==> config.mk <==
export PLATFORM = asap7
export DESIGN_NAME = priority_queue_kv
export DESIGN_NICKNAME = d
export VERILOG_FILES = /design/src/rtl/priority_queue_kv_pkg.sv /design/src/rtl/priority_queue_kv_cell.sv /design/src/rtl/priority_queue_kv.sv
export SDC_FILE = /design/constraint.sdc
export NUM_CORES = 1
export LEC_CHECK = 0
export BUFFER_PORTS_ARGS = -buffer_cell BUFx4_ASAP7_75t_R
export CORE_MARGIN = 1
export CORE_UTILIZATION = 55
export CORNER = TC
export CTS_BUF_LIST = BUFx2_ASAP7_75t_R
export DETAILED_ROUTE_END_ITERATION = 10
export GPL_TIMING_DRIVEN = 1
export PLACE_DENSITY_LB_ADDON = 0.25
export SLEW_MARGIN = 20
export SYNTH_ARGS = -nofsm -noshare
export SYNTH_HDL_FRONTEND = slang
export SYNTH_SLANG_ARGS = --single-unit
==> constraint.sdc <==
# times in ps, capacitances in fF
create_clock -name CLK -period 450 [get_ports CLK]
set_input_delay 45 -clock CLK [delete_from_list [all_inputs] [get_ports CLK]]
set_output_delay 45 -clock CLK [all_outputs]
set_load 1 [all_outputs]
==> src/rtl/priority_queue_kv_pkg.sv <==
// Shared types and helpers for the sorted key+payload priority queue.
// Keys wider than PQ_KEY_MAX_W bits are not supported by pq_before.
package priority_queue_kv_pkg;

    localparam int PQ_KEY_MAX_W = 32;

    typedef enum logic [1:0] {
        PQ_IDLE,
        PQ_PUSH,
        PQ_POP,
        PQ_REPLACE
    } pq_op_e;

    function automatic int pq_cnt_w(input int depth);
        return $clog2(depth + 1);
    endfunction

    // Strict ordering, so an equal key never overtakes an existing entry.
    function automatic logic pq_before(input logic [PQ_KEY_MAX_W-1:0] a,
                                       input logic [PQ_KEY_MAX_W-1:0] b,
                                       input logic                    max_first);
        return max_first ? (a > b) : (a < b);
    endfunction

endpackage

==> src/rtl/priority_queue_kv_cell.sv <==
// One storage slot of the priority queue: holds, shifts from a neighbour,
// or captures the incoming entry depending on the decoded operation.
module priority_queue_kv_cell
    import priority_queue_kv_pkg::*;
#(
    parameter int KEY_W     = 10,
    parameter int PAYLOAD_W = 8
) (
    input  logic                 CLK,
    input  logic                 RSTn,
    input  pq_op_e               i_op,
    input  logic                 i_ins_here,
    input  logic                 i_ins_left,
    input  logic [KEY_W-1:0]     i_left_key,
    input  logic [PAYLOAD_W-1:0] i_left_data,
    input  logic [KEY_W-1:0]     i_right_key,
    input  logic [PAYLOAD_W-1:0] i_right_data,
    input  logic [KEY_W-1:0]     i_new_key,
    input  logic [PAYLOAD_W-1:0] i_new_data,
    output logic [KEY_W-1:0]     o_key,
    output logic [PAYLOAD_W-1:0] o_data
);

    logic [KEY_W-1:0]     key_q, key_d;
    logic [PAYLOAD_W-1:0] data_q, data_d;

    // On replace, slots past the insert point already sit at their post-pop
    // position, so they hold rather than shift.
    always_comb begin
        key_d  = key_q;
        data_d = data_q;
        case (i_op)
            PQ_PUSH: begin
                if (i_ins_here) begin
                    key_d  = i_new_key;
                    data_d = i_new_data;
                end else if (i_ins_left) begin
                    key_d  = i_left_key;
                    data_d = i_left_data;
                end
            end
            PQ_POP: begin
                key_d  = i_right_key;
                data_d = i_right_data;
            end
            PQ_REPLACE: begin
                if (i_ins_here) begin
                    key_d  = i_new_key;
                    data_d = i_new_data;
                end else if (!i_ins_left) begin
                    key_d  = i_right_key;
                    data_d = i_right_data;
                end
            end
            default: ;
        endcase
    end

    always_ff @(posedge CLK or negedge RSTn) begin
        if (!RSTn) begin
            key_q  <= '0;
            data_q <= '0;
        end else begin
            key_q  <= key_d;
            data_q <= data_d;
        end
    end

    assign o_key  = key_q;
    assign o_data = data_q;

endmodule

==> src/rtl/priority_queue_kv.sv <==
// Sorted key+payload priority queue, head always registered in slot 0.
// Optional PRIORITY_QUEUE_KV_FLUSH_EN adds i_flush to drop all entries.
module priority_queue_kv
    import priority_queue_kv_pkg::*;
#(
    parameter int DEPTH     = 16,
    parameter int KEY_W     = 10,
    parameter int PAYLOAD_W = 8,
    parameter int MAX_FIRST = 0
) (
    input  logic                         CLK,
    input  logic                         RSTn,
`ifdef PRIORITY_QUEUE_KV_FLUSH_EN
    input  logic                         i_flush,
`endif
    input  logic                         i_push_valid,
    output logic                         o_push_ready,
    input  logic [KEY_W-1:0]             i_push_key,
    input  logic [PAYLOAD_W-1:0]         i_push_data,
    output logic                         o_pop_valid,
    input  logic                         i_pop_ready,
    output logic [KEY_W-1:0]             o_pop_key,
    output logic [PAYLOAD_W-1:0]         o_pop_data,
    output logic [pq_cnt_w(DEPTH)-1:0]   o_count,
    output logic                         o_full,
    output logic                         o_empty
);

    localparam int CNT_W = pq_cnt_w(DEPTH);

    logic [KEY_W-1:0]     slot_key  [DEPTH];
    logic [PAYLOAD_W-1:0] slot_data [DEPTH];

    logic [CNT_W-1:0] count_q, count_d;
    logic             full_q, full_d;
    logic             empty_q, empty_d;
    logic             flush;
    logic             push_fire, pop_fire;
    pq_op_e           op;
    logic [DEPTH-1:0] after_new, ins_ge, ins_here, ins_left;

`ifdef PRIORITY_QUEUE_KV_FLUSH_EN
    assign flush = i_flush;
`else
    assign flush = 1'b0;
`endif

    assign o_push_ready = !flush && (!full_q || i_pop_ready);
    assign o_pop_valid  = !empty_q;
    assign push_fire    = i_push_valid && o_push_ready;
    assign pop_fire     = o_pop_valid && i_pop_ready && !flush;

    always_comb begin
        op = PQ_IDLE;
        if (push_fire && pop_fire) op = PQ_REPLACE;
        else if (push_fire)        op = PQ_PUSH;
        else if (pop_fire)         op = PQ_POP;
    end

    // after_new[i]: the new entry belongs at or before slot i (empty slots count as yes).
    // The sorted contents make this vector a single 0->1 step, so the insert point is its edge.
    always_comb begin
        for (int i = 0; i < DEPTH; i++) begin
            after_new[i] = (i >= int'(count_q)) ||
                           pq_before(PQ_KEY_MAX_W'(i_push_key), PQ_KEY_MAX_W'(slot_key[i]),
                                     MAX_FIRST != 0);
        end
        ins_ge   = (op == PQ_REPLACE) ? {1'b1, after_new[DEPTH-1:1]} : after_new;
        ins_left = {ins_ge[DEPTH-2:0], 1'b0};
        ins_here = ins_ge & ~ins_left;
    end

    for (genvar g = 0; g < DEPTH; g++) begin : g_slot
        localparam int L = (g == 0) ? 0 : g - 1;
        localparam int R = (g == DEPTH - 1) ? g : g + 1;

        priority_queue_kv_cell #(
            .KEY_W    (KEY_W),
            .PAYLOAD_W(PAYLOAD_W)
        ) u_cell (
            .CLK         (CLK),
            .RSTn        (RSTn),
            .i_op        (op),
            .i_ins_here  (ins_here[g]),
            .i_ins_left  (ins_left[g]),
            .i_left_key  (slot_key[L]),
            .i_left_data (slot_data[L]),
            .i_right_key (slot_key[R]),
            .i_right_data(slot_data[R]),
            .i_new_key   (i_push_key),
            .i_new_data  (i_push_data),
            .o_key       (slot_key[g]),
            .o_data      (slot_data[g])
        );
    end

    always_comb begin
        count_d = count_q;
        case (op)
            PQ_PUSH: count_d = count_q + CNT_W'(1);
            PQ_POP:  count_d = count_q - CNT_W'(1);
            default: ;
        endcase
        if (flush) count_d = '0;
        full_d  = (count_d == CNT_W'(DEPTH));
        empty_d = (count_d == '0);
    end

    always_ff @(posedge CLK or negedge RSTn) begin
        if (!RSTn) begin
            count_q <= '0;
            full_q  <= 1'b0;
            empty_q <= 1'b1;
        end else begin
            count_q <= count_d;
            full_q  <= full_d;
            empty_q <= empty_d;
        end
    end

    assign o_count    = count_q;
    assign o_full     = full_q;
    assign o_empty    = empty_q;
    assign o_pop_key  = slot_key[0];
    assign o_pop_data = slot_data[0];

endmodule
Word-level counts from Yosys, hierarchy flattened
Cells that the tools add are included.
{ "word_totals": {"regBits": 295, "latchBits": 0, "mem_bits_rw": 0, "mem_bits_ro": 0, "inputBits": 22, "output_inout_bits": 27, "elab_cells": 306, "mem_count": 0} }
{ "op_classes": {"n_addsub": 2, "multipliers": 0, "div": 0, "n_lt_le_gt_ge": 32, "eq_ne": 35, "shift": 0, "mux": 159, "bitwise": 2, "reduce_logical": 41} }
{ "ops": {"columns": ["op", "count"], "rows": [
  ["$mux 10", 61],
  ["$mux 8", 61],
  ["$pmux 10 s3", 15],
  ["$pmux 8 s3", 15],
  ["$lt 10x10->1", 16],
  ["$ne 3x3->1 const B", 29],
  ["$reduce_and 3->1", 15],
  ["$ge 4x5->1 const A", 8],
  ["$ge 3x5->1 const A", 4],
  ["$pmux 10 s2", 1],
  ["$logic_or 1x1->1", 17],
  ["$and 16x16->16", 1],
  ["$mux 16", 1],
  ["$not 16->16", 1],
  ["$pmux 8 s2", 1],
  ["$ge 1x5->1 const A", 2],
  ["$ge 2x5->1 const A", 2],
  ["$pmux 5 s2", 1],
  ["$mux 2", 3],
  ["$add 5x1->5 const B", 1],
  ["$eq 5x5->1 const B", 1],
  ["$logic_not 5->1", 1],
  ["$sub 5x1->5 const B", 1],
  ["$eq 2x2->1 const B", 2],
  ["7 further kinds", 11]
]} }

Longest topological paths before layout
{ "logic_depth": {"ltp_word": 11, "mapped_depth": 13, "ltp_nobuf": 8} }

Hierarchy
Synthesis repeated with hierarchy kept, for this count alone.
{ "hier_totals": {"cells_unflattened": 3557, "area_unflattened_um2": 420.152} }
{ "by_module_without_submodules": {"columns": ["module", "n_inst", "cells_per_inst", "area_each_um2", "seq_area_each_um2"], "rows": [
  ["priority_queue_kv_cell", 16, 184, 21.972, 6.823],
  ["priority_queue_kv", 1, 613, 68.599, 2.654]
]} }

Least setup slack after synthesis
Ideal clock, no wire load.
{ "synth_timing": {"path_kind": "register to register", "start": "reg g_slot[4].u_cell.key_q[8]", "end": "reg g_slot[3].u_cell.key_q[5]", "setup_time_ps": 20.9, "t_arrival_ps": 388.9, "required_time_ps": 429.1, "path_slack_ps": 40.2, "path_stages_with_launch": 12, "n_path_buf": 3, "synth_period_minus_slack_ps": 409.8, "path_cell_list": "DFFASRHQNx1 XOR2x2 OA211x2 AO221x1 AO32x1 BUFx3 AO32x1 OR3x1 BUFx6f BUFx12f AOI21x1 OA222x2"} }
{ "synth_between": {"elab_chain_len": 6, "word_cells_on_any_way": 10, "cone_classes": "1 x order compare; 2 x eq/ne; 4 x mux; 1 x bitwise; 2 x reduce/logical"} }
{ "synth_rtl": {"columns": ["element", "line_no", "source"], "rows": [
  ["from (decl)", "priority_queue_kv_cell.sv:24", "logic [KEY_W-1:0] key_q, key_d;"],
  ["from (signal assigned)", "priority_queue_kv_cell.sv:64", "key_q <= key_d;"],
  ["$lt 10x10->1 *", "priority_queue_kv_pkg.sv:22", "return max_first ? (a > b) : (a < b);"],
  ["$logic_or 1x1->1 *", "priority_queue_kv.sv:64", "after_new[i] = (i >= int'(count_q)) ||"],
  ["$mux 16 *", "priority_queue_kv.sv:68", "ins_ge = (op == PQ_REPLACE) ? {1'b1, after_new[DEPTH-1:1]} : after_new;"],
  ["$and 16x16->16 *", "priority_queue_kv.sv:70", "ins_here = ins_ge & ~ins_left;"],
  ["$ne 3x3->1 (no line), or another cell as far along", null, null],
  ["$reduce_and 3->1 (no line) or $pmux 10 s3 (tied branches)", null, null],
  ["to (signal assigned)", "priority_queue_kv_cell.sv:64", null],
  ["to (decl)", "priority_queue_kv_cell.sv:24", null]
]} }
Every way passes the cells marked *; elsewhere a longest branch is shown, timed or not.
A chain may end at the register's enable or synchronous reset.

Worst setup path in the final report
{ "layout_timing": {"start": "reg g_slot[5].u_cell.key_q[5]", "end": "reg g_slot[6].u_cell.data_q[4]"} }
{ "layout_between": {"elab_chain_len": 7, "word_cells_on_any_way": 11, "cone_classes": "1 x order compare; 2 x eq/ne; 4 x mux; 2 x bitwise; 2 x reduce/logical"} }
{ "layout_rtl": {"columns": ["element", "line_no", "source"], "rows": [
  ["from (decl)", "priority_queue_kv_cell.sv:24", null],
  ["from (signal assigned)", "priority_queue_kv_cell.sv:64", null],
  ["$lt 10x10->1 *", "priority_queue_kv_pkg.sv:22", null],
  ["$logic_or 1x1->1 *", "priority_queue_kv.sv:64", null],
  ["$mux 16 *", "priority_queue_kv.sv:68", null],
  ["$not 16->16", "priority_queue_kv.sv:70", null],
  ["$and 16x16->16", "priority_queue_kv.sv:70", null],
  ["$ne 3x3->1 (no line), or another cell as far along", null, null],
  ["$reduce_and 3->1 (no line) or $pmux 8 s3 (tied branches)", null, null],
  ["to (signal assigned)", "priority_queue_kv_cell.sv:65", "data_q <= data_d;"],
  ["to (decl)", "priority_queue_kv_cell.sv:25", "logic [PAYLOAD_W-1:0] data_q, data_d;"]
]} }
Marks and branches as above.

==> results.py <==
metrics = {
    "route": {
        "drc_errors": 0,
        "dr.pass1.iters": 7,
        "avgViaCountPerCell": 9.71,
        "routed_wl_um": 12700,
        "ant_nets": 0,
        "routedWlPerCell_um": 3.50,
        "vias": 35200,
        "drtIter0Drc": 1377,
    },
    "power": {
        "power.internal_uw": 4010,
        "clkPwrFrac_pct": 6.9,
        "p_leak_uw": 0.291,
        "netSwitchingFraction_pct": 46.1,
        "p_sw_uw": 3420,
        "total_power_uw": 7430,
        "power_density_nw_per_um2": 17500,
        "seqPwrFrac_pct": 25.9,
        "max-vdd-ir-drop_mv": 5.61,
        "combPwrFrac_pct": 67.2,
    },
    "floorplanning": {
        "dieWidth_um": 28.7,
        "core-area_um2": 706,
        "io_pins": 49,
        "design.die.area_um2": 826,
        "die_y_um": 28.7,
        "start_util_pct": 55.7,
        "std_cell_rows": 98,
    },
    "finish": {
        "fill_cells": 3732,
        "utilization_pct": 60.2,
        "insertedDiodeCount": 0,
        "final_cells": 3620,
        "final_cell_mix": "DFFASRHQNx1, TIEHIx1, AO21x1, INVx1, AND3x1",
        "fin_nets": 3357,
        "syn_to_final_growth_pct": 8.01,
        "fin_area_um2": 425,
        "drive_above_1_share_pct": 33.5,
    },
    "synth": {
        "synth_comb_area_leader": "compound AO/OA/AOI/OAI gates",
        "async_flop_share_pct": 100,
        "synth_fa_ha_area_share_pct": 0.233,
        "avgSynthCellArea_um2": 0.131,
        "synth-seq-area-share_pct": 28.4,
        "synth_area_um2": 393,
        "synth_area_leader_cell": "DFFASRHQNx1",
        "ys_top_cells_by_area": "DFFASRHQNx1, AO21x1, BUFx2",
        "yosys_warnings": 1,
        "ys_ff_latch": 295,
        "synth_compound_area_share_pct": 39.1,
        "ys.flop_type": "DFFASRHQNx1",
        "synth-xor-area-share_pct": 1.52,
        "synth_cell_types": 50,
        "synthCells": 3012,
        "synthSimpleGateAreaFrac_pct": 21.2,
        "synth.top_cell.area_share_pct": 28.4,
    },
    "global_route": {
        "overflow": 0,
        "grt_max_degree": 175,
        "grt_pass1_vias": 30300,
        "grt_util_all_layers_pct": 17.7,
        "grt_pass1_wl_um": 18300,
    },
    "sta": {
        "rsz0062_at_grt": "no",
        "worst_pin_slew_ps": 215,
        "hold_viol_final": 0,
        "timing.fmax_mhz": 2230,
        "period_share_pct": 99.7,
        "maxSlewHeadroom_pct": 32.9,
        "final_max_slew_viol_count": 0,
        "finClkSkew_ps": 12.0,
        "fin_crit_ps": 449,
        "setup_viol": 0,
    },
    "clocking": {
        "clock-sinks": 295,
        "h-tree-depth": 2,
        "cts_max_path_buffers": 3,
        "numCtsBuffers": 57,
        "tritoncts": "done",
        "clockRootBuffer": "BUFx2",
        "clk_pin_slew_worst_paths_ps": 30,
        "clkLatencyLatePin_ps": 120,
    },
    "place": {
        "place_hpwl_um": 8860,
        "placed_cells": 3491,
        "portBuffers": 48,
        "globalplace.congestion": 0.634,
        "placed_cell_area_um2": 416,
    },
    "setup_path": {
        "r2r_end": "g_slot[6].u_cell.o_data[4]",
        "r2r_setup_slack_ps": 1,
        "setup.worst_path.start_class": "flop",
        "rr_startpoint": "g_slot[5].u_cell.o_key[5]",
        "crit_path_end_kind": "flop",
        "cp_slowest_cell": "DFFASRHQNx1",
        "critPathMaxFanout": 10,
        "cp.required_ps": 552,
        "crit_path_frequent_cell": "AO21x1",
        "crit_arrival_ps": 550,
        "max_stage_delay_ps": 89,
        "worst-setup-path-type": "flop to flop",
        "r2r_cells": 9,
        "worstPathCellList": "AO22x1, AO222x2, AO21x1, AO21x1, BUFx6f, AND3x1, AO221x1, INVx1, OA22x2",
        "cpLargestDelayFamily": "compound AO/OA/AOI/OAI gates",
        "cp_num_buf_inv": 2,
    },
    "job": {
        "drv_cap": 0,
    },
    "min_path": {
        "hold_class": "primary input to asynchronous set/reset pin",
    },
    "status": {
        "status": "finished clean",
    },
}
==> through the flow <==
step / setup WS (ps) / setup TNS, ps / hold slack, ps
floorplan: 40.2 / 0 / 18.3
global placement: 3.07 / 0 / 56.8
detailed placement: -3.45 / -41.9 / 57.2
CTS: 14.9 / 0 / 0.270
global route: 2.60 / 0 / 1.36
finish: 1.35 / 0 / 14.9
==> tightest hold or removal path, delay by kind of cell <==
kind,cells,cell delay [ps]
buffers and inverters,6,121
==> final cells by class <==
class	count	area, µm²	area share, %
clock inverters	16	0.948	0.223
inverters	238	10.4	2.45
repair buffers	305	31.6	7.43
clock buffers	82	5.98	1.41
multi-input cells	2143	244	57.5
flip-flops and latches	295	112	26.3
well taps	246	7.17	1.69
tie cells	295	12.9	3.04
==> registers in the layout (all words and copies together), names as in the netlist <==
signal	cells
o_empty	1
g_slot.u_cell.o_data	128
o_full	1
g_slot.u_cell.o_key	160
o_count	5
==> synthesized netlist by cell type (22+ instances only) <==
cell and number:
AND2x2 152, AND3x1 181, AND4x1 62, AND5x1 22, AO21x1 264, AO221x1 69
AO222x2 35, AO22x1 44, AO32x1 57, AOI211x1 47, AOI21x1 82, AOI221x1 24
AOI22x1 50, BUFx2 271, BUFx3 38, DFFASRHQNx1 295, INVx1 237, NAND2x1 169
NOR2x1 118, OA211x2 145, OA21x2 112, OA222x2 55, OA22x2 62, OA31x2 41
OAI21x1 41, OR2x2 34, OR3x1 119, OR4x1 25, XOR2x2 24
==> power groups by stage <==
stage | Sequential, µW | Clock [µW] | Combinational [µW]
after CTS | 1910 | 508 | 4890
after floorplan | 1820 | 0 | 4150
final | 1930 | 513 | 4990
after global routing | 1940 | 543 | 5120
after global placement | 1930 | 0 | 4800
after detailed placement | 1930 | 0 | 4880
==> per-layer routing <==
layer  share of wire [%]  wire (µm)  track usage, %  up-vias
M7                  0.11         14           0.175        -
M6                  0.17         21          0.0744        4
M4                    18       2320            6.37      503
M3                    49       6190            35.9     4063
M5                   4.6        589            5.22       12
M1                     -          -               -    11600
M2                    28       3550            39.0    19000
==> kinds of logic (layout without fill, tap and decap cells) <==
family | count (synthesis) | after routing
AOI/OAI and AO/OA | 1188 | 1188
and+or+nand+nor | 911 | 911
buffers and inverters | 573 | 641
DFF | 295 | 295
xor gates and xnor gates | 37 | 37
adders and majority gates | 7 | 7
other | 1 | 295
==> what timing repair did <==
item	4_1_cts	5_1_grt
hold buffers	22	7
setup buffers	0	2
setup endpoints to repair	0	25
endpoints found under the hold margin	174	42
==> worst max-delay path by stage <==
| stage | start | depth (start not counted) | endpoint |
|---|---|---|---|
| 2_1_floorplan | g_slot[4].u_cell.o_key[8] | 11 | g_slot[3].u_cell.o_key[5] |
| 3_3_place_gp | i_push_key[2] | 12 | g_slot[6].u_cell.o_key[4] |
| 3_5_place_dp | i_push_key[4] | 10 | g_slot[15].u_cell.o_data[3] |
| 4_1_cts | g_slot[5].u_cell.o_key[5] | 9 | g_slot[6].u_cell.o_data[0] |
| 5_1_grt | o_empty | 9 | g_slot[10].u_cell.o_data[6] |
| 6_report | g_slot[5].u_cell.o_key[5] | 9 | g_slot[6].u_cell.o_data[4] |
Note: power is estimated with default switching activity, not from simulation.
